This run uses the ASAP7 PDK with modified .lib files. The gates' delay, capacitance and power values were changed, so the results differ from those of the original ASAP7. The other PDK files (.lef, .gds, wire RC) are unchanged.

===== src/rtl/uart_rx_param_if.sv =====
// Received-word channel of uart_rx_param: data, parity flag and the valid/ready pair.
// A word moves when m_valid && m_ready at a rising clk edge; m_data/m_parity_err hold steady while m_valid waits for m_ready.
interface uart_rx_param_if #(
  parameter int DATA_BITS = 8
);
  logic [DATA_BITS-1:0] m_data;
  logic                 m_valid;
  logic                 m_ready;
  logic                 m_parity_err;

  modport master (output m_data, output m_valid, output m_parity_err, input m_ready);
  modport slave  (input m_data, input m_valid, input m_parity_err, output m_ready);
endinterface


===== src/rtl/uart_rx_param.sv =====
// Parametrised UART receiver with input synchroniser, holding register and error flags.
// Optional break detection is enabled by defining UART_RX_BREAK_DETECT_EN.
module uart_rx_param #(
  parameter int CLKS_PER_BIT = 10416,
  parameter int DATA_BITS    = 8,
  parameter int PARITY_MODE  = 0,
  parameter int STOP_BITS    = 1
) (
  input  logic                clk,
  input  logic                rst,
  input  logic                rx,
  uart_rx_param_if.master     m,
  output logic                frame_err,
  output logic                overrun,
  output logic                busy,
  output logic                break_det,
  output logic [2:0]          dbg_state
);

  localparam int CW = $clog2(CLKS_PER_BIT);
  localparam int IW = 4;
  localparam logic [CW-1:0] HALF_TC = CW'(CLKS_PER_BIT / 2 - 1);
  localparam logic [CW-1:0] BIT_TC  = CW'(CLKS_PER_BIT - 1);

  typedef enum logic [2:0] {
    IDLE   = 3'd0,
    START  = 3'd1,
    DATA   = 3'd2,
    PARITY = 3'd3,
    STOP   = 3'd4,
    DONE   = 3'd5
`ifdef UART_RX_BREAK_DETECT_EN
    , BRK_WAIT = 3'd6
`endif
  } state_t;

  state_t               r_state, w_state_n;
  logic                 r_sync1, r_sync2;
  logic [CW-1:0]        r_cnt, w_cnt_n;
  logic [IW-1:0]        r_idx, w_idx_n;
  logic [DATA_BITS-1:0] r_shift, w_shift_n;
  logic                 r_perr_int, w_perr_int_n;
  logic                 r_ferr_int, w_ferr_int_n;
  logic [DATA_BITS-1:0] r_data, w_data_n;
  logic                 r_valid, w_valid_n;
  logic                 r_mperr, w_mperr_n;
  logic                 r_ferr_p, w_ferr_p_n;
  logic                 r_ovr_p, w_ovr_p_n;
  logic                 w_rx_s;
  logic                 w_par_exp;
`ifdef UART_RX_BREAK_DETECT_EN
  logic                 r_zero, w_zero_n;
  logic                 r_brk_p, w_brk_p_n;
`endif

  assign w_rx_s    = r_sync2;
  assign w_par_exp = (^r_shift) ^ (PARITY_MODE == 1);

  always_ff @(posedge clk or posedge rst) begin
    if (rst) begin
      r_sync1    <= 1'b1;
      r_sync2    <= 1'b1;
      r_state    <= IDLE;
      r_cnt      <= '0;
      r_idx      <= '0;
      r_shift    <= '0;
      r_perr_int <= 1'b0;
      r_ferr_int <= 1'b0;
      r_data     <= '0;
      r_valid    <= 1'b0;
      r_mperr    <= 1'b0;
      r_ferr_p   <= 1'b0;
      r_ovr_p    <= 1'b0;
`ifdef UART_RX_BREAK_DETECT_EN
      r_zero     <= 1'b0;
      r_brk_p    <= 1'b0;
`endif
    end else begin
      r_sync1    <= rx;
      r_sync2    <= r_sync1;
      r_state    <= w_state_n;
      r_cnt      <= w_cnt_n;
      r_idx      <= w_idx_n;
      r_shift    <= w_shift_n;
      r_perr_int <= w_perr_int_n;
      r_ferr_int <= w_ferr_int_n;
      r_data     <= w_data_n;
      r_valid    <= w_valid_n;
      r_mperr    <= w_mperr_n;
      r_ferr_p   <= w_ferr_p_n;
      r_ovr_p    <= w_ovr_p_n;
`ifdef UART_RX_BREAK_DETECT_EN
      r_zero     <= w_zero_n;
      r_brk_p    <= w_brk_p_n;
`endif
    end
  end

  always_comb begin
    w_state_n    = r_state;
    w_cnt_n      = r_cnt;
    w_idx_n      = r_idx;
    w_shift_n    = r_shift;
    w_perr_int_n = r_perr_int;
    w_ferr_int_n = r_ferr_int;
    w_data_n     = r_data;
    w_valid_n    = r_valid && !m.m_ready;
    w_mperr_n    = r_mperr;
    w_ferr_p_n   = 1'b0;
    w_ovr_p_n    = 1'b0;
`ifdef UART_RX_BREAK_DETECT_EN
    w_zero_n     = r_zero;
    w_brk_p_n    = 1'b0;
`endif
    case (r_state)
      IDLE: begin
        w_cnt_n = '0;
        w_idx_n = '0;
        if (!w_rx_s) begin
          w_state_n    = START;
          w_perr_int_n = 1'b0;
          w_ferr_int_n = 1'b0;
`ifdef UART_RX_BREAK_DETECT_EN
          w_zero_n     = 1'b1;
`endif
        end
      end
      START: begin
        if (r_cnt == HALF_TC) begin
          w_cnt_n   = '0;
          w_state_n = w_rx_s ? IDLE : DATA;
        end else begin
          w_cnt_n = r_cnt + CW'(1);
        end
      end
      DATA: begin
        if (r_cnt == BIT_TC) begin
          // LSB arrives first, so shifting in from the top leaves it at bit 0.
          w_shift_n = {w_rx_s, r_shift[DATA_BITS-1:1]};
          w_cnt_n   = '0;
`ifdef UART_RX_BREAK_DETECT_EN
          w_zero_n  = r_zero && !w_rx_s;
`endif
          if (r_idx == IW'(DATA_BITS - 1)) begin
            w_idx_n   = '0;
            w_state_n = (PARITY_MODE != 0) ? PARITY : STOP;
          end else begin
            w_idx_n = r_idx + IW'(1);
          end
        end else begin
          w_cnt_n = r_cnt + CW'(1);
        end
      end
      PARITY: begin
        if (r_cnt == BIT_TC) begin
          w_perr_int_n = (w_rx_s != w_par_exp);
          w_cnt_n      = '0;
          w_state_n    = STOP;
`ifdef UART_RX_BREAK_DETECT_EN
          w_zero_n     = r_zero && !w_rx_s;
`endif
        end else begin
          w_cnt_n = r_cnt + CW'(1);
        end
      end
      STOP: begin
        if (r_cnt == BIT_TC) begin
          w_cnt_n = '0;
          if (!w_rx_s) w_ferr_int_n = 1'b1;
`ifdef UART_RX_BREAK_DETECT_EN
          w_zero_n = r_zero && !w_rx_s;
`endif
          if (r_idx == IW'(STOP_BITS - 1)) begin
            w_idx_n   = '0;
            w_state_n = DONE;
          end else begin
            w_idx_n = r_idx + IW'(1);
          end
        end else begin
          w_cnt_n = r_cnt + CW'(1);
        end
      end
      DONE: begin
        w_state_n = IDLE;
`ifdef UART_RX_BREAK_DETECT_EN
        if (r_zero) begin
          w_brk_p_n = 1'b1;
          w_state_n = BRK_WAIT;
        end else
`endif
        if (r_ferr_int) begin
          w_ferr_p_n = 1'b1;
        end else if (r_valid && !m.m_ready) begin
          w_ovr_p_n = 1'b1;
        end else begin
          w_data_n  = r_shift;
          w_mperr_n = r_perr_int;
          w_valid_n = 1'b1;
        end
      end
`ifdef UART_RX_BREAK_DETECT_EN
      BRK_WAIT: begin
        if (w_rx_s) w_state_n = IDLE;
      end
`endif
      default: w_state_n = IDLE;
    endcase
  end

  assign m.m_data       = r_data;
  assign m.m_valid      = r_valid;
  assign m.m_parity_err = r_mperr;
  assign frame_err      = r_ferr_p;
  assign overrun        = r_ovr_p;
  assign busy           = (r_state != IDLE);
  assign dbg_state      = r_state;
`ifdef UART_RX_BREAK_DETECT_EN
  assign break_det      = r_brk_p;
`else
  assign break_det      = 1'b0;
`endif

endmodule


===== src/flat_wrapper.sv =====
// flat-port wrapper written by rule: the top's interface ports become plain ports
module uart_rx_param_flat 
#(
  parameter int CLKS_PER_BIT = 10416,
  parameter int DATA_BITS    = 8,
  parameter int PARITY_MODE  = 0,
  parameter int STOP_BITS    = 1
)
  (clk, rst, rx, frame_err, overrun, busy, break_det, dbg_state, m_m_data, m_m_valid, m_m_parity_err, m_m_ready);
  uart_rx_param_if #(.DATA_BITS(DATA_BITS)) m_i ();
  input  logic clk;
  input  logic rst;
  input  logic rx;
  output logic frame_err;
  output logic overrun;
  output logic busy;
  output logic break_det;
  output logic [2:0] dbg_state;
  output wire logic [$bits(m_i.m_data)-1:0] m_m_data;
  output wire logic [$bits(m_i.m_valid)-1:0] m_m_valid;
  output wire logic [$bits(m_i.m_parity_err)-1:0] m_m_parity_err;
  input wire logic [$bits(m_i.m_ready)-1:0] m_m_ready;
  assign m_m_data = m_i.m_data;
  assign m_m_valid = m_i.m_valid;
  assign m_m_parity_err = m_i.m_parity_err;
  assign m_i.m_ready = m_m_ready;
  uart_rx_param #(.CLKS_PER_BIT(CLKS_PER_BIT), .DATA_BITS(DATA_BITS), .PARITY_MODE(PARITY_MODE), .STOP_BITS(STOP_BITS)) u_core (.clk(clk), .rst(rst), .rx(rx), .m(m_i), .frame_err(frame_err), .overrun(overrun), .busy(busy), .break_det(break_det), .dbg_state(dbg_state));
endmodule

===== config.mk =====
export PLATFORM = asap7
export DESIGN_NAME = uart_rx_param_flat
export DESIGN_NICKNAME = d
export VERILOG_FILES = /design/src/rtl/uart_rx_param_if.sv /design/src/rtl/uart_rx_param.sv /design/src/flat_wrapper.sv
export SDC_FILE = /design/constraint.sdc
export NUM_CORES = 1
export LEC_CHECK = 0
export BC_NLDM_LIB_FILES = /design/modified/asap7sc7p5t_AO_RVT_FF_nldm_211120.lib /design/modified/asap7sc7p5t_INVBUF_RVT_FF_nldm_220122.lib /design/modified/asap7sc7p5t_OA_RVT_FF_nldm_211120.lib /design/modified/asap7sc7p5t_SIMPLE_RVT_FF_nldm_211120.lib /design/modified/asap7sc7p5t_SEQ_RVT_FF_nldm_220123.lib
export BUFFER_PORTS_ARGS = -buffer_cell BUFx2_ASAP7_75t_R
export CAP_MARGIN = 0
export CORE_MARGIN = 0.75
export CORE_UTILIZATION = 40
export CORNER = BC
export CTS_CLUSTER_SIZE = 14
export DETAILED_ROUTE_END_ITERATION = 6
export PLACE_DENSITY = 0.69
export SETUP_SLACK_MARGIN = 50.0
export SYNTH_ARGS = -nofsm -noshare
export SYNTH_HDL_FRONTEND = slang
export SYNTH_SLANG_ARGS = --single-unit

===== constraint.sdc =====
# times in ps, capacitances in fF
create_clock -name clk -period 193 [get_ports clk]
set_input_delay 48.25 -clock clk [delete_from_list [all_inputs] [get_ports clk]]
set_output_delay 48.25 -clock clk [all_outputs]
set_load 2 [all_outputs]

===== asap7_excerpts/config.mk =====
# Excerpt of asap7/config.mk
# The design's config.mk overrides what is set with ?=.
export DONT_USE_CELLS          = *x1p*_ASAP7* *xp*_ASAP7*
export DONT_USE_CELLS          += SDF* ICG*
export IO_PLACER_H             ?= M4
export IO_PLACER_V             ?= M5
export MIN_ROUTING_LAYER       ?= M2
export MIN_CLK_ROUTING_LAYER   ?= M4
export MAX_ROUTING_LAYER       ?= M7

===== asap7_excerpts/tech.lef =====
# Excerpt of asap7/lef/asap7_tech_1x_201209.lef
LAYER M1
  TYPE ROUTING ;
  DIRECTION VERTICAL ;
  PITCH 0.036 ;
  WIDTH 0.018 ;
END M1
LAYER M2
  TYPE ROUTING ;
  DIRECTION HORIZONTAL ;
  WIDTH 0.018 ;
  PITCH 0.045 0.036 ;
END M2
LAYER M3
  TYPE ROUTING ;
  DIRECTION VERTICAL ;
  PITCH 0.036 ;
  WIDTH 0.018 ;
END M3
LAYER M4
  TYPE ROUTING ;
  DIRECTION HORIZONTAL ;
  PITCH 0.048 ;
  WIDTH 0.024 ;
END M4
LAYER M5
  TYPE ROUTING ;
  DIRECTION VERTICAL ;
  PITCH 0.048 ;
  WIDTH 0.024 ;
END M5
LAYER M6
  TYPE ROUTING ;
  DIRECTION HORIZONTAL ;
  PITCH 0.064 ;
  WIDTH 0.032 ;
END M6
LAYER M7
  TYPE ROUTING ;
  DIRECTION VERTICAL ;
  PITCH 0.064 ;
  WIDTH 0.032 ;
  TYPE ROUTING ;
  DIRECTION VERTICAL ;
END M7
# Excerpt of asap7/lef/asap7sc7p5t_28_R_1x_220121a.lef
SITE asap7sc7p5t
  CLASS CORE ;
  SIZE 0.054 BY 0.270 ;
END asap7sc7p5t

===== asap7_excerpts/setRC.tcl =====
# Excerpt of asap7/setRC.tcl
# kohm/um and fF/um, for estimates until the routed wires are extracted.
set_layer_rc -layer M2 -resistance 4.62311E-02 -capacitance 1.84542E-01
set_layer_rc -layer M3 -resistance 3.63251E-02 -capacitance 1.53955E-01
set_layer_rc -layer M4 -resistance 2.03083E-02 -capacitance 1.89434E-01
set_layer_rc -layer M5 -resistance 1.93005E-02 -capacitance 1.71593E-01
set_layer_rc -layer M6 -resistance 1.18619E-02 -capacitance 1.76146E-01
set_layer_rc -layer M7 -resistance 1.25311E-02 -capacitance 1.47030E-01
set_wire_rc -signal -resistance 3.23151E-02 -capacitance 1.73323E-01
set_wire_rc -clock -resistance 5.13971E-02 -capacitance 1.44549E-01

===== asap7_excerpts/modified/cells.lib =====
/* modified .lib (not the original values) */
/* Excerpt of the modified library that the flow read. It holds, for a selection of cell families,
   the type with the most instances after synthesis of run 1. It also covers part of the worst setup
   path after layout of run 1. Some of that path's arcs have their delay table, with only the index
   points near the path's slews and loads. The other tables are samples, cut to their first index
   points. Units and nominal conditions, the same in each file, are given once. Other cells,
   attributes and tables are omitted. */
/* /design/modified/asap7sc7p5t_AO_RVT_FF_nldm_211120.lib (modified) */
library (asap7sc7p5t_AO_RVT_FF_nldm_211120) {
  delay_model : table_lookup;
  capacitive_load_unit (1,ff);
  leakage_power_unit : "1pW";
  time_unit : "1ps";
  voltage_unit : "1V";
  input_threshold_pct_fall : 50;
  input_threshold_pct_rise : 50;
  nom_voltage : 0.77;
  output_threshold_pct_fall : 50;
  output_threshold_pct_rise : 50;
  slew_lower_threshold_pct_fall : 10;
  slew_lower_threshold_pct_rise : 10;
  slew_upper_threshold_pct_fall : 90;
  slew_upper_threshold_pct_rise : 90;
  lu_table_template (delay_template_7x7_x1) {
    variable_1 : input_net_transition;
    variable_2 : total_output_net_capacitance;
  }
  cell (AOI21x1_ASAP7_75t_R) {
    area : 0.11664;
    leakage_power () {
      value : 116.341;
    }
    pin (Y) {
      direction : output;
      function : "(!A1 * !B) + (!A2 * !B)";
      timing () {
        related_pin : "A1";
        timing_sense : negative_unate;
        timing_type : combinational;
        cell_fall (delay_template_7x7_x1) {
          index_1 ("10, 20, 40");
          index_2 ("0.36, 0.72, 1.44");
          values ( \
            "3.59007, 4.07582, 4.90179", \
            "4.47455, 5.08556, 6.18892", \
            "5.55567, 6.35857, 7.80971" \
          );
        }
      }
    }
    pin (A1) {
      direction : input;
      capacitance : 1.2026;
    }
    pin (A2) {
      direction : input;
      capacitance : 1.05708;
    }
    pin (B) {
      direction : input;
      capacitance : 1.20437;
    }
  }
}
/* /design/modified/asap7sc7p5t_INVBUF_RVT_FF_nldm_220122.lib (modified) */
library (asap7sc7p5t_INVBUF_RVT_FF_nldm_211120) {
  lu_table_template (delay_template_7x7_x1) {
    variable_1 : input_net_transition;
    variable_2 : total_output_net_capacitance;
  }
  cell (BUFx2_ASAP7_75t_R) {
    area : 0.0729;
    leakage_power () {
      value : 140.905;
    }
    pin (Y) {
      direction : output;
      function : "A";
      timing () {
        related_pin : "A";
        timing_sense : positive_unate;
        timing_type : combinational;
        cell_rise (delay_template_7x7_x1) {
          index_1 ("5, 10");
          index_2 ("1.44, 2.88, 5.76");
          values ( \
            "7.57147, 8.93602, 11.3557", \
            "8.48125, 9.84232, 12.2634" \
          );
        }
      }
    }
    pin (A) {
      direction : input;
      capacitance : 0.41547;
    }
  }
  cell (INVx1_ASAP7_75t_R) {
    area : 0.04374;
    leakage_power () {
      value : 69.1463;
    }
    pin (Y) {
      direction : output;
      function : "!A";
      timing () {
        related_pin : "A";
        timing_sense : negative_unate;
        timing_type : combinational;
        cell_rise (delay_template_7x7_x1) {
          index_1 ("5, 10");
          index_2 ("0.72, 1.44");
          values ( \
            "3.29476, 4.54755", \
            "4.23236, 5.61434" \
          );
        }
      }
    }
    pin (A) {
      direction : input;
      capacitance : 0.492276;
    }
  }
}
/* /design/modified/asap7sc7p5t_OA_RVT_FF_nldm_211120.lib (modified) */
library (asap7sc7p5t_OA_RVT_FF_nldm_211120) {
  lu_table_template (delay_template_7x7_x1) {
    variable_1 : input_net_transition;
    variable_2 : total_output_net_capacitance;
  }
  cell (OA21x2_ASAP7_75t_R) {
    area : 0.10206;
    leakage_power () {
      value : 189.429;
    }
    pin (Y) {
      direction : output;
      function : "(A1 * B) + (A2 * B)";
      timing () {
        related_pin : "A1";
        timing_sense : positive_unate;
        timing_type : combinational;
        cell_rise (delay_template_7x7_x1) {
          index_1 ("5, 10, 20");
          index_2 ("1.44, 2.88");
          values ( \
            "8.04785, 9.34998", \
            "8.79985, 10.1023", \
            "10.2416, 11.5306" \
          );
        }
      }
    }
    pin (A1) {
      direction : input;
      capacitance : 0.568888;
    }
    pin (A2) {
      direction : input;
      capacitance : 0.596611;
    }
    pin (B) {
      direction : input;
      capacitance : 0.585415;
    }
  }
}
/* /design/modified/asap7sc7p5t_SIMPLE_RVT_FF_nldm_211120.lib (modified) */
library (asap7sc7p5t_SIMPLE_RVT_FF_nldm_250407) {
  lu_table_template (delay_template_7x7) {
    variable_1 : input_net_transition;
    variable_2 : total_output_net_capacitance;
  }
  power_lut_template (power_template_7x7) {
    variable_1 : input_transition_time;
    variable_2 : total_output_net_capacitance;
  }
  cell (AND3x1_ASAP7_75t_R) {
    area : 0.08748;
    cell_leakage_power : 159.916;
    leakage_power () {
      value : 159.916;
    }
    pin (Y) {
      direction : output;
      function : "(A * B * C)";
      internal_power () {
        related_pin : "C";
        rise_power (power_template_7x7) {
          index_1 ("5, 10, 20");
          index_2 ("0.72, 1.44, 2.88");
          values ( \
            "0.459899, 0.472388, 0.487459", \
            "0.446338, 0.458692, 0.47381", \
            "0.433756, 0.441838, 0.455305" \
          );
        }
      }
    }
    pin (A) {
      direction : input;
      capacitance : 0.561857;
    }
    pin (B) {
      direction : input;
      capacitance : 0.526704;
    }
    pin (C) {
      direction : input;
      capacitance : 0.555059;
    }
  }
  cell (AND3x2_ASAP7_75t_R) {
    area : 0.10206;
    pin (Y) {
      direction : output;
      function : "(A * B * C)";
      timing () {
        related_pin : "C";
        timing_sense : positive_unate;
        timing_type : combinational;
        cell_rise (delay_template_7x7) {
          index_1 ("5, 10, 20");
          index_2 ("1.44, 2.88");
          values ( \
            "11.4727, 13.0851", \
            "11.8561, 13.4661", \
            "12.5588, 14.1697" \
          );
        }
      }
    }
    pin (A) {
      direction : input;
      capacitance : 0.562548;
    }
    pin (B) {
      direction : input;
      capacitance : 0.526608;
    }
    pin (C) {
      direction : input;
      capacitance : 0.555145;
    }
  }
  cell (MAJx2_ASAP7_75t_R) {
    area : 0.13122;
    cell_leakage_power : 258.147;
    leakage_power () {
      value : 258.147;
    }
    pin (Y) {
      direction : output;
      function : "(A * B) + (A * C) + (B * C)";
      timing () {
        related_pin : "A";
        timing_sense : positive_unate;
        timing_type : combinational;
        cell_rise (delay_template_7x7) {
          index_1 ("5, 10, 20");
          index_2 ("1.44, 2.88, 5.76");
          values ( \
            "9.04273, 10.4418, 12.8351", \
            "9.82865, 11.2255, 13.613", \
            "11.3833, 12.776, 15.158" \
          );
        }
      }
    }
    pin (A) {
      direction : input;
      capacitance : 0.475264;
    }
    pin (B) {
      direction : input;
      capacitance : 0.900504;
    }
    pin (C) {
      direction : input;
      capacitance : 0.775483;
    }
  }
  cell (NAND2x1_ASAP7_75t_R) {
    area : 0.08748;
    cell_leakage_power : 129.25;
    leakage_power () {
      value : 129.25;
    }
    pin (Y) {
      direction : output;
      function : "(!A) + (!B)";
      timing () {
        related_pin : "A";
        timing_sense : negative_unate;
        timing_type : combinational;
        cell_rise (delay_template_7x7) {
          index_1 ("5, 10");
          index_2 ("0.72, 1.44, 2.88");
          values ( \
            "7.59984, 9.56206, 13.3763", \
            "9.2061, 11.18, 15.0203" \
          );
        }
      }
      internal_power () {
        related_pin : "B";
        rise_power (power_template_7x7) {
          index_1 ("5, 10");
          index_2 ("0.72, 1.44, 2.88");
          values ( \
            "0.398848, 0.436069, 0.470127", \
            "0.363773, 0.396066, 0.433629" \
          );
        }
      }
    }
    pin (A) {
      direction : input;
      capacitance : 0.971082;
    }
    pin (B) {
      direction : input;
      capacitance : 0.972495;
    }
  }
  cell (NOR2x1_ASAP7_75t_R) {
    area : 0.08748;
    cell_leakage_power : 87.1585;
    leakage_power () {
      value : 87.1585;
    }
    pin (Y) {
      direction : output;
      function : "(!A * !B)";
      timing () {
        related_pin : "A";
        timing_sense : negative_unate;
        timing_type : combinational;
        cell_rise (delay_template_7x7) {
          index_1 ("5, 10, 20");
          index_2 ("0.72, 1.44, 2.88");
          values ( \
            "6.6585, 8.51233, 12.1382", \
            "7.85451, 9.76751, 13.4115", \
            "9.39535, 11.6762, 15.7253" \
          );
        }
      }
    }
    pin (A) {
      direction : input;
      capacitance : 0.882446;
    }
    pin (B) {
      direction : input;
      capacitance : 0.894394;
    }
  }
  cell (OR2x2_ASAP7_75t_R) {
    area : 0.08748;
    pin (Y) {
      direction : output;
      function : "(A) + (B)";
      timing () {
        related_pin : "B";
        timing_sense : positive_unate;
        timing_type : combinational;
        cell_fall (delay_template_7x7) {
          index_1 ("10, 20, 40");
          index_2 ("1.44, 2.88, 5.76");
          values ( \
            "16.8299, 19.1589, 23.0536", \
            "19.7077, 22.0237, 25.9272", \
            "24.088, 26.4885, 30.4636" \
          );
        }
      }
    }
    pin (A) {
      direction : input;
      capacitance : 0.407624;
    }
    pin (B) {
      direction : input;
      capacitance : 0.40615;
    }
  }
  cell (OR3x1_ASAP7_75t_R) {
    area : 0.08748;
    cell_leakage_power : 179.104;
    leakage_power () {
      value : 179.104;
    }
    pin (Y) {
      direction : output;
      function : "(A) + (B) + (C)";
    }
    pin (A) {
      direction : input;
      capacitance : 0.464123;
    }
    pin (B) {
      direction : input;
      capacitance : 0.435363;
    }
    pin (C) {
      direction : input;
      capacitance : 0.45885;
    }
  }
  cell (OR4x1_ASAP7_75t_R) {
    area : 0.10206;
    pin (Y) {
      direction : output;
      function : "(A) + (B) + (C) + (D)";
      timing () {
        related_pin : "B";
        timing_sense : positive_unate;
        timing_type : combinational;
        cell_fall (delay_template_7x7) {
          index_1 ("5, 10");
          index_2 ("0.72, 1.44");
          values ( \
            "22.5506, 25.2896", \
            "23.4515, 26.1832" \
          );
        }
      }
    }
    pin (A) {
      direction : input;
      capacitance : 0.46642;
    }
    pin (B) {
      direction : input;
      capacitance : 0.435688;
    }
    pin (C) {
      direction : input;
      capacitance : 0.434757;
    }
    pin (D) {
      direction : input;
      capacitance : 0.447615;
    }
  }
  cell (TIEHIx1_ASAP7_75t_R) {
    area : 0.04374;
    cell_leakage_power : 1.27132;
    leakage_power () {
      value : 1.27132;
    }
    pin (H) {
      direction : output;
      function : "1";
    }
  }
  cell (XNOR2x1_ASAP7_75t_R) {
    area : 0.17496;
    pin (Y) {
      direction : output;
      function : "(A * B) + (!A * !B)";
      timing () {
        related_pin : "B";
        timing_sense : non_unate;
        timing_type : combinational;
        cell_rise (delay_template_7x7) {
          index_1 ("10, 20");
          index_2 ("0.72, 1.44");
          values ( \
            "4.43572, 5.41926", \
            "5.34618, 6.49429" \
          );
        }
      }
    }
    pin (A) {
      direction : input;
      capacitance : 1.2441;
    }
    pin (B) {
      direction : input;
      capacitance : 1.25744;
    }
  }
  cell (XNOR2x2_ASAP7_75t_R) {
    area : 0.16038;
    cell_leakage_power : 358.127;
    leakage_power () {
      value : 358.127;
    }
    pin (Y) {
      direction : output;
      function : "(A * B) + (!A * !B)";
    }
    pin (A) {
      direction : input;
      capacitance : 0.800858;
    }
    pin (B) {
      direction : input;
      capacitance : 0.750612;
    }
  }
}
/* /design/modified/asap7sc7p5t_SEQ_RVT_FF_nldm_220123.lib (modified) */
library (asap7sc7p5t_SEQ_RVT_FF_nldm_220123) {
  lu_table_template (delay_template_7x7) {
    variable_1 : input_net_transition;
    variable_2 : total_output_net_capacitance;
  }
  power_lut_template (passive_power_template_7x1) {
    variable_1 : input_transition_time;
  }
  cell (DFFASRHQNx1_ASAP7_75t_R) {
    area : 0.37908;
    leakage_power () {
      value : 421.383;
    }
    pin (QN) {
      direction : output;
      function : "IQN";
      timing () {
        related_pin : "CLK";
        timing_sense : non_unate;
        timing_type : rising_edge;
        cell_rise (delay_template_7x7) {
          index_1 ("20, 40, 80");
          index_2 ("0.72, 1.44, 2.88");
          values ( \
            "21.8184, 23.6959, 26.7868", \
            "23.9069, 25.777, 28.8688", \
            "26.6272, 28.5066, 31.5964" \
          );
        }
      }
    }
    pin (CLK) {
      direction : input;
      capacitance : 0.543404;
      internal_power () {
        when : "(!D * !RESETN * !SETN * !QN)";
        rise_power (passive_power_template_7x1) {
          index_1 ("5, 10, 20");
          values ( \
            "0.36795, 0.362626, 0.357469" \
          );
        }
      }
    }
    pin (D) {
      direction : input;
      capacitance : 0.673303;
    }
    pin (RESETN) {
      direction : input;
      capacitance : 0.867142;
    }
    pin (SETN) {
      direction : input;
      capacitance : 1.25762;
    }
    ff (IQN,IQNN) {
      clear : "!SETN";
      clocked_on : "CLK";
      next_state : "!D";
      preset : "!RESETN";
    }
  }
}

Results with the modified .lib:
======== The excerpt's cells in the synthesized netlist of run 1 ========
cells by type
  cell type         count  area of all instances (um2)
  DFFASRHQNx1       45     17.059
  INVx1             37     1.618
  AND3x1            27     2.362
  NAND2x1           23     2.012
  BUFx2             14     1.021
  OA21x2            12     1.225
  AOI21x1           11     1.283
  OR3x1             9      0.787
  XNOR2x2           8      1.283
  OR2x2             7      0.612
  NOR2x1            6      0.525
  OR4x1             3      0.306
  XNOR2x1           1      0.175
  MAJx2             1      0.131
  AND3x2            1      0.102
  TIEHIx1           1      0.044
  other types (12)  43     4.534
  all cells         249    35.079

======== Worst setup path after layout of run 1, arc by arc ========
Extracted parasitics: loads include the wires, and delays are computed at the effective capacitance, not at the whole load.
launch
  path kind ............................... register to register
  clock arrival at the launching flip-flop .. 23.6 ps
arc by arc
  cell type    timing arc  edge in and out  input wire delay (ps)  input transition (ps)  load (fF)  arc delay (ps)  output arrival (ps)
  DFFASRHQNx1  CLK->QN     rise->rise       0.0                    22.9                   1.89       24.9            48.5
  AOI21x1      A1->Y       rise->fall       0.1                    11.4                   1.17       4.7             53.4
  OR4x1        B->Y        fall->fall       0.1                    5.8                    1.14       24.2            77.7
  OR2x2        B->Y        fall->fall       0.1                    11.5                   1.18       16.8            94.6
  OR3x1        B->Y        fall->fall       0.1                    7.0                    2.54       24.0            118.7
  OR5x1        A->Y        fall->fall       0.3                    17.0                   1.81       30.4            149.5
  XNOR2x1      B->Y        fall->rise       0.1                    16.7                   0.64       4.9             154.5
  AND3x2       C->Y        rise->rise       0.0                    5.8                    0.76       10.8            165.3
end of the path
  arrival ................................. 165.4 ps
  data required time ...................... 208.6 ps
  path slack .............................. 43.3 ps

Results with the modified .lib:
==> results.json, run 1 <==
{
  "run_status": "finished clean",
  "p_total_uw": 439.9,
  "path_cells": "AOI21x1 > OR4x1 > OR2x2 > OR3x1 > OR5x1 > XNOR2x1 > AND3x2",
  "drtIter0Drc": 33,
  "cp_slowest_cell": "OR5x1",
  "regToRegEndpoint": "u_core.r_cnt[13]",
  "p_leak_nw": 45.04,
  "first_pass_iters": 2,
  "clk_pin_slew_ps": 23,
  "yosys_register_bits": 45,
  "comb_power_share_pct": 4.8,
  "io_buffers": 19,
  "synth_warnings": 1,
  "slowest_delay_ps": 30,
  "post_drt_wl_per_cell_um": 1.515,
  "crit_type": "register to register",
  "synth_top_cell_by_area": "DFFASRHQNx1",
  "worst_slack_ps": 43.25,
  "io_pins": 21,
  "overflow": 0,
  "syn_area_per_cell_um2": 0.1409,
  "r2r-start": "u_core.dbg_state[1]",
  "ys_seq_area_share_pct": 48.63,
  "async_flop_share_pct": 100.0,
  "layout.nets": 327,
  "antenna_cells": 0,
  "synth.area.top_cells": "DFFASRHQNx1, AND3x1, NAND2x1, INVx1, AOI21x1",
  "grt_pass1_vias": 2272,
  "drc": 0,
  "layout_worst_path_cycle_share_pct": 77.59,
  "rsz0062_at_grt": "true",
  "synth-simple-area-share_pct": 24.52,
  "arrival_ps": 165,
  "sequentialPowerShare_pct": 50.2,
  "tightest_slew_ps": 64.61,
  "r2r_slack_ps": 43,
  "syn_area_um2": 35.08,
  "yosysMostFrequentCell": "DFFASRHQNx1",
  "critPathLaunch": "u_core.dbg_state[1]",
  "wl_um": 594,
  "cts_buffers": 5,
  "intPower_uw": 282.0,
  "cts.sinks": 45,
  "startpoint_type": "register",
  "postCtsHoldBufs": 0,
  "cts_root_buffer": "BUFx2",
  "p_switching_uw": 157.9,
  "fp.dieW_um": 10.86,
  "min_period_ps": 149.7,
  "synth_xor_area_share_pct": 5.071,
  "yosys.area.top_type_share_pct": 48.63,
  "post-route-util_pct": 49.15,
  "start_util_pct": 40.90,
  "dp_hpwl_um": 417.1,
  "holdPathStages": 1,
  "hold_path.startpoint": "u_core.r_sync1",
  "dpl_worst_slack_ps": 32.89,
  "tritoncts": "done",
  "drv_slew": 0,
  "synth.top_cells.by_count": "DFFASRHQNx1, INVx1, AND3x1",
  "vias": 2357,
  "clock_tree.buffer_depth": 2,
  "insertion_delay_ps": 25,
  "synthToLayoutAreaGrowth_pct": 20.16,
  "swShare_pct": 35.89,
  "core_region_area_um2": 85.76,
  "relSlewSlack_pct": 79.81,
  "setup_viol": 0,
  "hold_class": "register to register",
  "synthFlopType": "DFFASRHQNx1",
  "synth_compound_area_share_pct": 13.63,
  "cp-end-kind": "register",
  "critPathTopFamily": "simple AND/OR/NAND/NOR gates",
  "skew_ps": 4.295,
  "required_ps": 209,
  "hold_end": "u_core.r_sync2",
  "dieHeight_um": 10.86,
  "fp.dieArea_um2": 118.0,
  "grt_pass1_wl_um": 995,
  "power_frac_clock_pct": 45.0,
  "synth_comb_area_leader": "simple AND/OR/NAND/NOR gates",
  "power_density_mw_per_mm2": 10440,
  "postRouteAntennaNets": 0,
  "worst-path-max-fanout": 4,
  "fillerInstances": 449,
  "grt_max_degree": 38,
  "ir_worst_vdd_v": 0.004249,
  "grt.total_usage_pct": 6.368,
  "cp_num_buf_inv": 0,
  "h-tree-depth": 2,
  "drv_cap": 0,
  "hold_violations": 0,
  "syn_inst": 249,
  "place_congestion": 0.5421,
  "rows": 34,
  "fmax_mhz": 6678,
  "drive_above_1_share_pct": 27.16,
  "reg2reg_depth": 7,
  "fin_tns_setup_ps": 0,
  "yosysUniqueCellTypes": 28,
  "post_drt_via_cell_ratio": 6.013,
  "fin_hold_ws_ps": 15.91,
  "synth_adder_area_share_pct": 0.3741
}
==> worst max path at each step <==
stage / endpoint / slack [ps] / cells past startpoint
floorplan: u_core.r_cnt[13] / 41 / 6
global placement: u_core.r_cnt[13] / 35 / 7
detailed placement: u_core.r_cnt[13] / 33 / 7
CTS: u_core.r_cnt[13] / 42 / 7
global route: u_core.r_cnt[13] / 39 / 7
finish: u_core.r_cnt[13] / 43 / 7
==> metrics by stage <==
stage          instance area [µm²]  cells
2_1_floorplan                37.00    293
3_3_place_gp                 39.85    371
3_5_place_dp                 39.85    371
4_1_cts                      41.96    390
5_1_grt                      42.15    392
6_report                     42.15    392
==> power by group through the flow <==
stage / Sequential [mW] / Combinational, mW / Clock, mW
finish: 0.221 / 0.0211 / 0.198
floorplan: 0.227 / 0.0182 / 0
global route: 0.221 / 0.0230 / 0.210
detailed placement: 0.228 / 0.0209 / 0
global placement: 0.228 / 0.0209 / 0
CTS: 0.221 / 0.0209 / 0.201
==> flip-flops by register name, summed over array words and instances, names as in the netlist, 3 cells and up <==
signal	flops
u_core.dbg_state	3
u_core.r_shift	8
u_core.r_idx	4
u_core.r_cnt	14
u_core.m.m_data	8
==> cells by family (layout without fill, tap and decap cells) <==
logic type      Yosys count  in the layout
compound gates           44             44
xor+xnor                 11             11
fa+ha+maj                 1              1
buf+inv                  51             82
flops                    45             45
other cells               2             46
simple gates             95             95
==> area by class of cell <==
cell class,count,area [µm²],area share (%)
tie cells,46,2.012,4.773
clock inverters,3,0.7873,1.868
clock buffers,5,0.3645,0.8648
well taps,68,1.983,4.704
repair buffers,37,3.018,7.160
multi-input cells,151,15.31,36.32
flip-flops and latches,45,17.06,40.47
inverters,37,1.618,3.840
==> routing by layer <==
metal	wire length, µm	GRT usage [%]
M7	0	0
M6	0	0
M5	16	1.985
M4	40	1.874
M3	300	12.76
M2	237	14.48
==> placed cells by master (no fill, tap or decap), types with 7 or more instances in the layout <==
master,n
OR3x1,9
AND2x2,8
BUFx2,24
XNOR2x2,8
TIEHIx1,45
OR2x2,7
AND3x1,26
NAND2x1,23
BUFx3,17
OA21x2,12
DFFASRHQNx1,45
AO21x1,9
AOI21x1,11
INVx1,37
==> timing repair <==
| action | 4_1_cts | 5_1_grt |
|---|---|---|
| endpoints found under the setup margin | 5 | 6 |
| pin swaps | 7 | 3 |
| resized for setup | 0 | 1 |
| setup buffers | 11 | 2 |
Power figures use the tool's default switching activity.
==> inputs of run 2 (changes only) <==
clock period = 160 ps   (was 193 ps; I/O delays follow)
Results with the modified .lib:
==> run 2 against run 1 <==
Net effect:
- final cell count increased by 10%
- critical path type unchanged
- setup slack got worse by 29 ps
- critical endpoint is now u_core.r_cnt[11]
- count of clock-buffer cells in the layout unchanged
- largest power group unchanged
- highest routed layer unchanged
- clock skew decreased by 1.6 ps
- global-route usage grew 0.16 points
==> results.json, run 2 (synthesis results as in run 1) <==
{
  "cp-end-kind": "register",
  "tritoncts": "done",
  "drc": 0,
  "run_status": "finished clean",
  "worst_slack_ps": 13.91,
  "post-route-util_pct": 55.46,
  "p_leak_nw": 61.19,
  "insertion_delay_ps": 23,
  "fp.dieW_um": 10.86,
  "drtIter0Drc": 41,
  "grt_pass1_wl_um": 1047,
  "postRouteAntennaNets": 0,
  "startpoint_type": "register",
  "clk_pin_slew_ps": 19,
  "fin_tns_setup_ps": 0,
  "clock_tree.buffer_depth": 2,
  "regToRegEndpoint": "u_core.r_cnt[11]",
  "grt_pass1_vias": 2362,
  "most-common-layout-cells": "DFFASRHQNx1, TIEHIx1, BUFx3",
  "critPathTopFamily": "simple AND/OR/NAND/NOR gates",
  "m2_usage_pct": 15.55,
  "min_period_ps": 146.1,
  "arrival_ps": 163,
  "layout.nets": 368,
  "path_cells": "AOI21x1 > OR4x1 > OR2x2 > OR3x1 > BUFx3 > OR3x1 > XNOR2x2 > AND2x4",
  "grt_max_degree": 28,
  "largest_reg_flops": 14,
  "dpl_worst_slack_ps": 11.58,
  "worst-path-max-fanout": 3,
  "layout_worst_path_cycle_share_pct": 91.30,
  "skew_ps": 2.735,
  "m4_usage_pct": 1.840,
  "drive_above_1_share_pct": 38.74,
  "hold_class": "register to register",
  "postCtsHoldBufs": 0,
  "holdPathStages": 1,
  "h-tree-depth": 2,
  "fp.dieArea_um2": 118.0,
  "place_inst": 375,
  "post_drt_wl_per_cell_um": 1.528,
  "drv_cap": 0,
  "synthToLayoutAreaGrowth_pct": 35.58,
  "rsz0062_at_grt": "true",
  "start_util_pct": 40.90,
  "post_drt_via_cell_ratio": 6.074,
  "critPathMostFrequentCell": "OR3x1",
  "place_congestion": 0.5190,
  "wl_um": 660,
  "vias": 2624,
  "io_pins": 21,
  "drv_slew": 0,
  "hold_end": "u_core.r_sync2",
  "core_region_area_um2": 85.76,
  "grt.total_usage_pct": 6.527,
  "cts.sinks": 45,
  "ir_worst_vdd_v": 0.004291,
  "cts_root_buffer": "BUFx2",
  "fmax_mhz": 6845,
  "fillerInstances": 401,
  "largest-register": "u_core.r_cnt",
  "rows": 34,
  "cts_buffers": 5,
  "setup_viol": 0,
  "grt_use_m3_pct": 13.22,
  "cp_slowest_cell": "DFFASRHQNx1",
  "cp_num_buf_inv": 1,
  "gr-max-usage-layer": "M2",
  "tightest_slew_ps": 73.23,
  "antenna_cells": 0,
  "hold_violations": 0,
  "io_buffers": 19,
  "r2r_slack_ps": 14,
  "overflow": 0,
  "hold_path.startpoint": "u_core.r_sync1",
  "r2r-start": "u_core.dbg_state[0]",
  "dp_hpwl_um": 418.3,
  "required_ps": 177,
  "crit_type": "register to register",
  "power_density_mw_per_mm2": 10450,
  "first_pass_iters": 3,
  "dieHeight_um": 10.86,
  "relSlewSlack_pct": 77.11,
  "slowest_delay_ps": 24,
  "stdcell_count": 432,
  "reg2reg_depth": 8
}
==> run 2: stage by stage <==
step           total power, mW  cell area, µm²  hold slack (ps)
2_1_floorplan           0.2962           37.21            15.70
3_3_place_gp            0.3012           40.30            15.80
3_5_place_dp            0.3014           40.30            16.45
4_1_cts                 0.4967           43.77            15.07
5_1_grt                 0.5127           47.56            14.51
6_report                0.4971           47.56            15.00
==> run 2: timing repair <==
action,4_1_cts,5_1_grt
endpoints found under the setup margin,32,35
pin swaps,21,20
setup buffers,24,25
cloned,0,1
resized for setup,20,42
==> run 2: power breakdown <==
| part | internal [mW] | switching (mW) | leakage [nW] |
|---|---|---|---|
| clock network | 0.0584 | 0.145 | 0.629 |
| registers | 0.266 | 0.00113 | 10.2 |
| logic | 0.00496 | 0.0216 | 50.4 |
==> run 2: layer usage <==
| metal | wire (µm) | up-vias |
|---|---|---|
| M1 | - | 1002 |
| M2 | 264 | 1460 |
| M3 | 339 | 151 |
| M4 | 49 | 11 |
| M5 | 6 | 0 |
| M6 | 0 | 0 |
| M7 | 0 | - |
==> run 2: cell type report <==
type | instances | area, µm² | share of cell area (%)
clock buffer | 5 | 0.3645 | 0.7664
clock inverter | 2 | 0.1750 | 0.3679
inverter | 37 | 1.866 | 3.924
multi-input combinational | 152 | 16.04 | 33.72
sequential | 45 | 17.06 | 35.87
tap | 68 | 1.983 | 4.169
tie | 46 | 2.012 | 4.231
timing repair buffer | 77 | 8.063 | 16.95
==> run 2: how the worst max path moves through the flow <==
stage | slack (ps) | from | to | depth (start not counted)
final | 14 | u_core.dbg_state[0] | u_core.r_cnt[11] | 8
after global routing | 11 | u_core.dbg_state[0] | u_core.r_cnt[11] | 8
after global placement | 13 | u_core.dbg_state[0] | u_core.r_cnt[8] | 8
after CTS | 14 | u_core.dbg_state[1] | u_core.r_cnt[13] | 7
after detailed placement | 12 | u_core.dbg_state[0] | u_core.r_cnt[8] | 8
after floorplan | 8 | u_core.r_cnt[1] | u_core.r_cnt[13] | 6
==> inputs of run 3 (changes only) <==
RECOVER_POWER = 50   (was not set)
Results with the modified .lib:
==> run 3 against run 2 <==
Net effect:
- design area decreased by 0.31%
- non-clock buffer count unchanged
- setup slack improved by 0.27 ps
- global-route usage unchanged
- count of clock-buffer cells in the layout unchanged
- clock skew about the same
- first-iteration DRC count increased by 27%
- sequential power about the same
==> results.json, run 3 (synthesis results as in run 1) <==
{
  "dp_hpwl_um": 418.3,
  "first_pass_iters": 4,
  "synthToLayoutAreaGrowth_pct": 35.16,
  "clock_tree.buffer_depth": 2,
  "worst_slack_ps": 14.19,
  "io_pins": 21,
  "core_region_area_um2": 85.76,
  "place_inst": 375,
  "grt_pass1_vias": 2362,
  "drc": 0,
  "swShare_pct": 33.69,
  "h-tree-depth": 2,
  "setup_viol": 0,
  "antenna_cells": 0,
  "drv_slew": 0,
  "largest_reg_flops": 14,
  "fillerInstances": 402,
  "grt_max_degree": 28,
  "p_leak_nw": 60.76,
  "most-common-layout-cells": "DFFASRHQNx1, TIEHIx1, BUFx3",
  "intPower_uw": 328.0,
  "stdcell_count": 432,
  "cp-end-kind": "register",
  "rows": 34,
  "drtIter0Drc": 52,
  "io_buffers": 19,
  "relSlewSlack_pct": 61.61,
  "drive_above_1_share_pct": 38.46,
  "grt.total_usage_pct": 6.527,
  "power_frac_clock_pct": 40.9,
  "tightest_slew_ps": 122.8,
  "cts.sinks": 45,
  "place_congestion": 0.5190,
  "hold_class": "register to register",
  "hold_violations": 0,
  "required_ps": 177,
  "cts_buffers": 5,
  "vias": 2632,
  "tritoncts": "done",
  "arrival_ps": 163,
  "overflow": 0,
  "min_period_ps": 145.8,
  "clk_pin_slew_ps": 19,
  "dpl_worst_slack_ps": 11.58,
  "postRouteAntennaNets": 0,
  "cts_root_buffer": "BUFx2",
  "comb_power_share_pct": 5.1,
  "fmax_mhz": 6858,
  "run_status": "finished clean",
  "drv_cap": 0,
  "postCtsHoldBufs": 0,
  "post_drt_via_cell_ratio": 6.093,
  "power_density_mw_per_mm2": 10430,
  "fp.dieW_um": 10.86,
  "largest-register": "u_core.r_cnt",
  "layout_worst_path_cycle_share_pct": 91.13,
  "skew_ps": 2.772,
  "fin_hold_ws_ps": 14.88,
  "fp.dieArea_um2": 118.0,
  "insertion_delay_ps": 23,
  "ir_worst_vdd_v": 0.004285,
  "startpoint_type": "register",
  "p_switching_uw": 166.7,
  "worst-path-max-fanout": 3,
  "wl_um": 659,
  "grt_pass1_wl_um": 1047,
  "crit_type": "register to register",
  "fin_tns_setup_ps": 0,
  "layout.nets": 368,
  "dieHeight_um": 10.86,
  "post_drt_wl_per_cell_um": 1.525,
  "sequentialPowerShare_pct": 53.9,
  "start_util_pct": 40.90,
  "rsz0062_at_grt": "true"
}
[run 3: changes by cell type in the layout (fill, tap and decap cells not counted)]
cell and change:
BUFx2 +5, BUFx3 -4, BUFx6f -1, INVx1 +1
INVx2 -1
[run 3: metal layers]
metal / up-vias / part of all wire [%] / routed length (µm) / global-route usage, %
M5: 0 / 1.1 / 7 / 1.114
M2: 1457 / 40 / 261 / 15.55
M3: 160 / 51 / 337 / 13.22
M4: 13 / 7.9 / 52 / 1.840
M7: - / 0 / 0 / 0
M6: 0 / 0 / 0 / 0
M1: 1002 / - / - / -
[run 3: power groups by stage]
stage / sequential (mW) / clock [mW] / combinational, mW
after floorplan: 0.274 / 0 / 0.0219
final: 0.267 / 0.203 / 0.0253
after global placement: 0.275 / 0 / 0.0260
after CTS: 0.267 / 0.204 / 0.0262
after global routing: 0.266 / 0.218 / 0.0274
after detailed placement: 0.275 / 0 / 0.0262
[run 3: repair_timing]
item                                    in CTS  in global routing
endpoints found under the hold margin        0                  0
endpoints found under the setup margin      32                 35
resized for setup                           20                 42
setup buffers                               24                 25
gates cloned                                 0                  1
pin swaps                                   21                 20
[run 3: worst paths after layout]
path,from,end,slack [ps],depth (start not counted)
max in group asynchronous,rst,u_core.m.m_valid,66,3
max,u_core.dbg_state[0],u_core.r_cnt[11],14,8
min in group asynchronous,rst,u_core.m.m_parity_err,48,2
min reg2reg,u_core.r_sync1,u_core.r_sync2,15,1
max reg2reg,u_core.dbg_state[0],u_core.r_cnt[11],14,8
min,u_core.r_sync1,u_core.r_sync2,15,1
[run 3: worst max-delay path, cell delays in order, from the launching register on]
cell and delay (ps):
DFFASRHQNx1 24, AOI21x1 5, OR4x1 23, OR2x2 17, OR3x1 21, BUFx3 8, OR3x1 23, XNOR2x2 12
AND2x4 7
[run 3: per-stage QoR]
step | area [µm²] | utilization [%] | power [mW]
after floorplan | 37.21 | - | 0.2962
after global placement | 40.30 | 46.99 | 0.3012
final | 47.41 | 55.29 | 0.4947
after detailed placement | 40.30 | 46.99 | 0.3014
after CTS | 43.77 | 51.04 | 0.4967
after global routing | 47.41 | 55.29 | 0.5114
[run 3: cell type report]
| cell class | instances | area [µm²] | share of cell area [%] |
|---|---|---|---|
| Clock buffer | 5 | 0.3645 | 0.7688 |
| Clock inverter | 2 | 0.1750 | 0.3690 |
| Inverter | 37 | 1.852 | 3.905 |
| Multi-Input combinational cell | 152 | 16.04 | 33.83 |
| Sequential cell | 45 | 17.06 | 35.98 |
| Tap cell | 68 | 1.983 | 4.182 |
| Tie cell | 46 | 2.012 | 4.244 |
| Timing Repair Buffer | 77 | 7.932 | 16.73 |
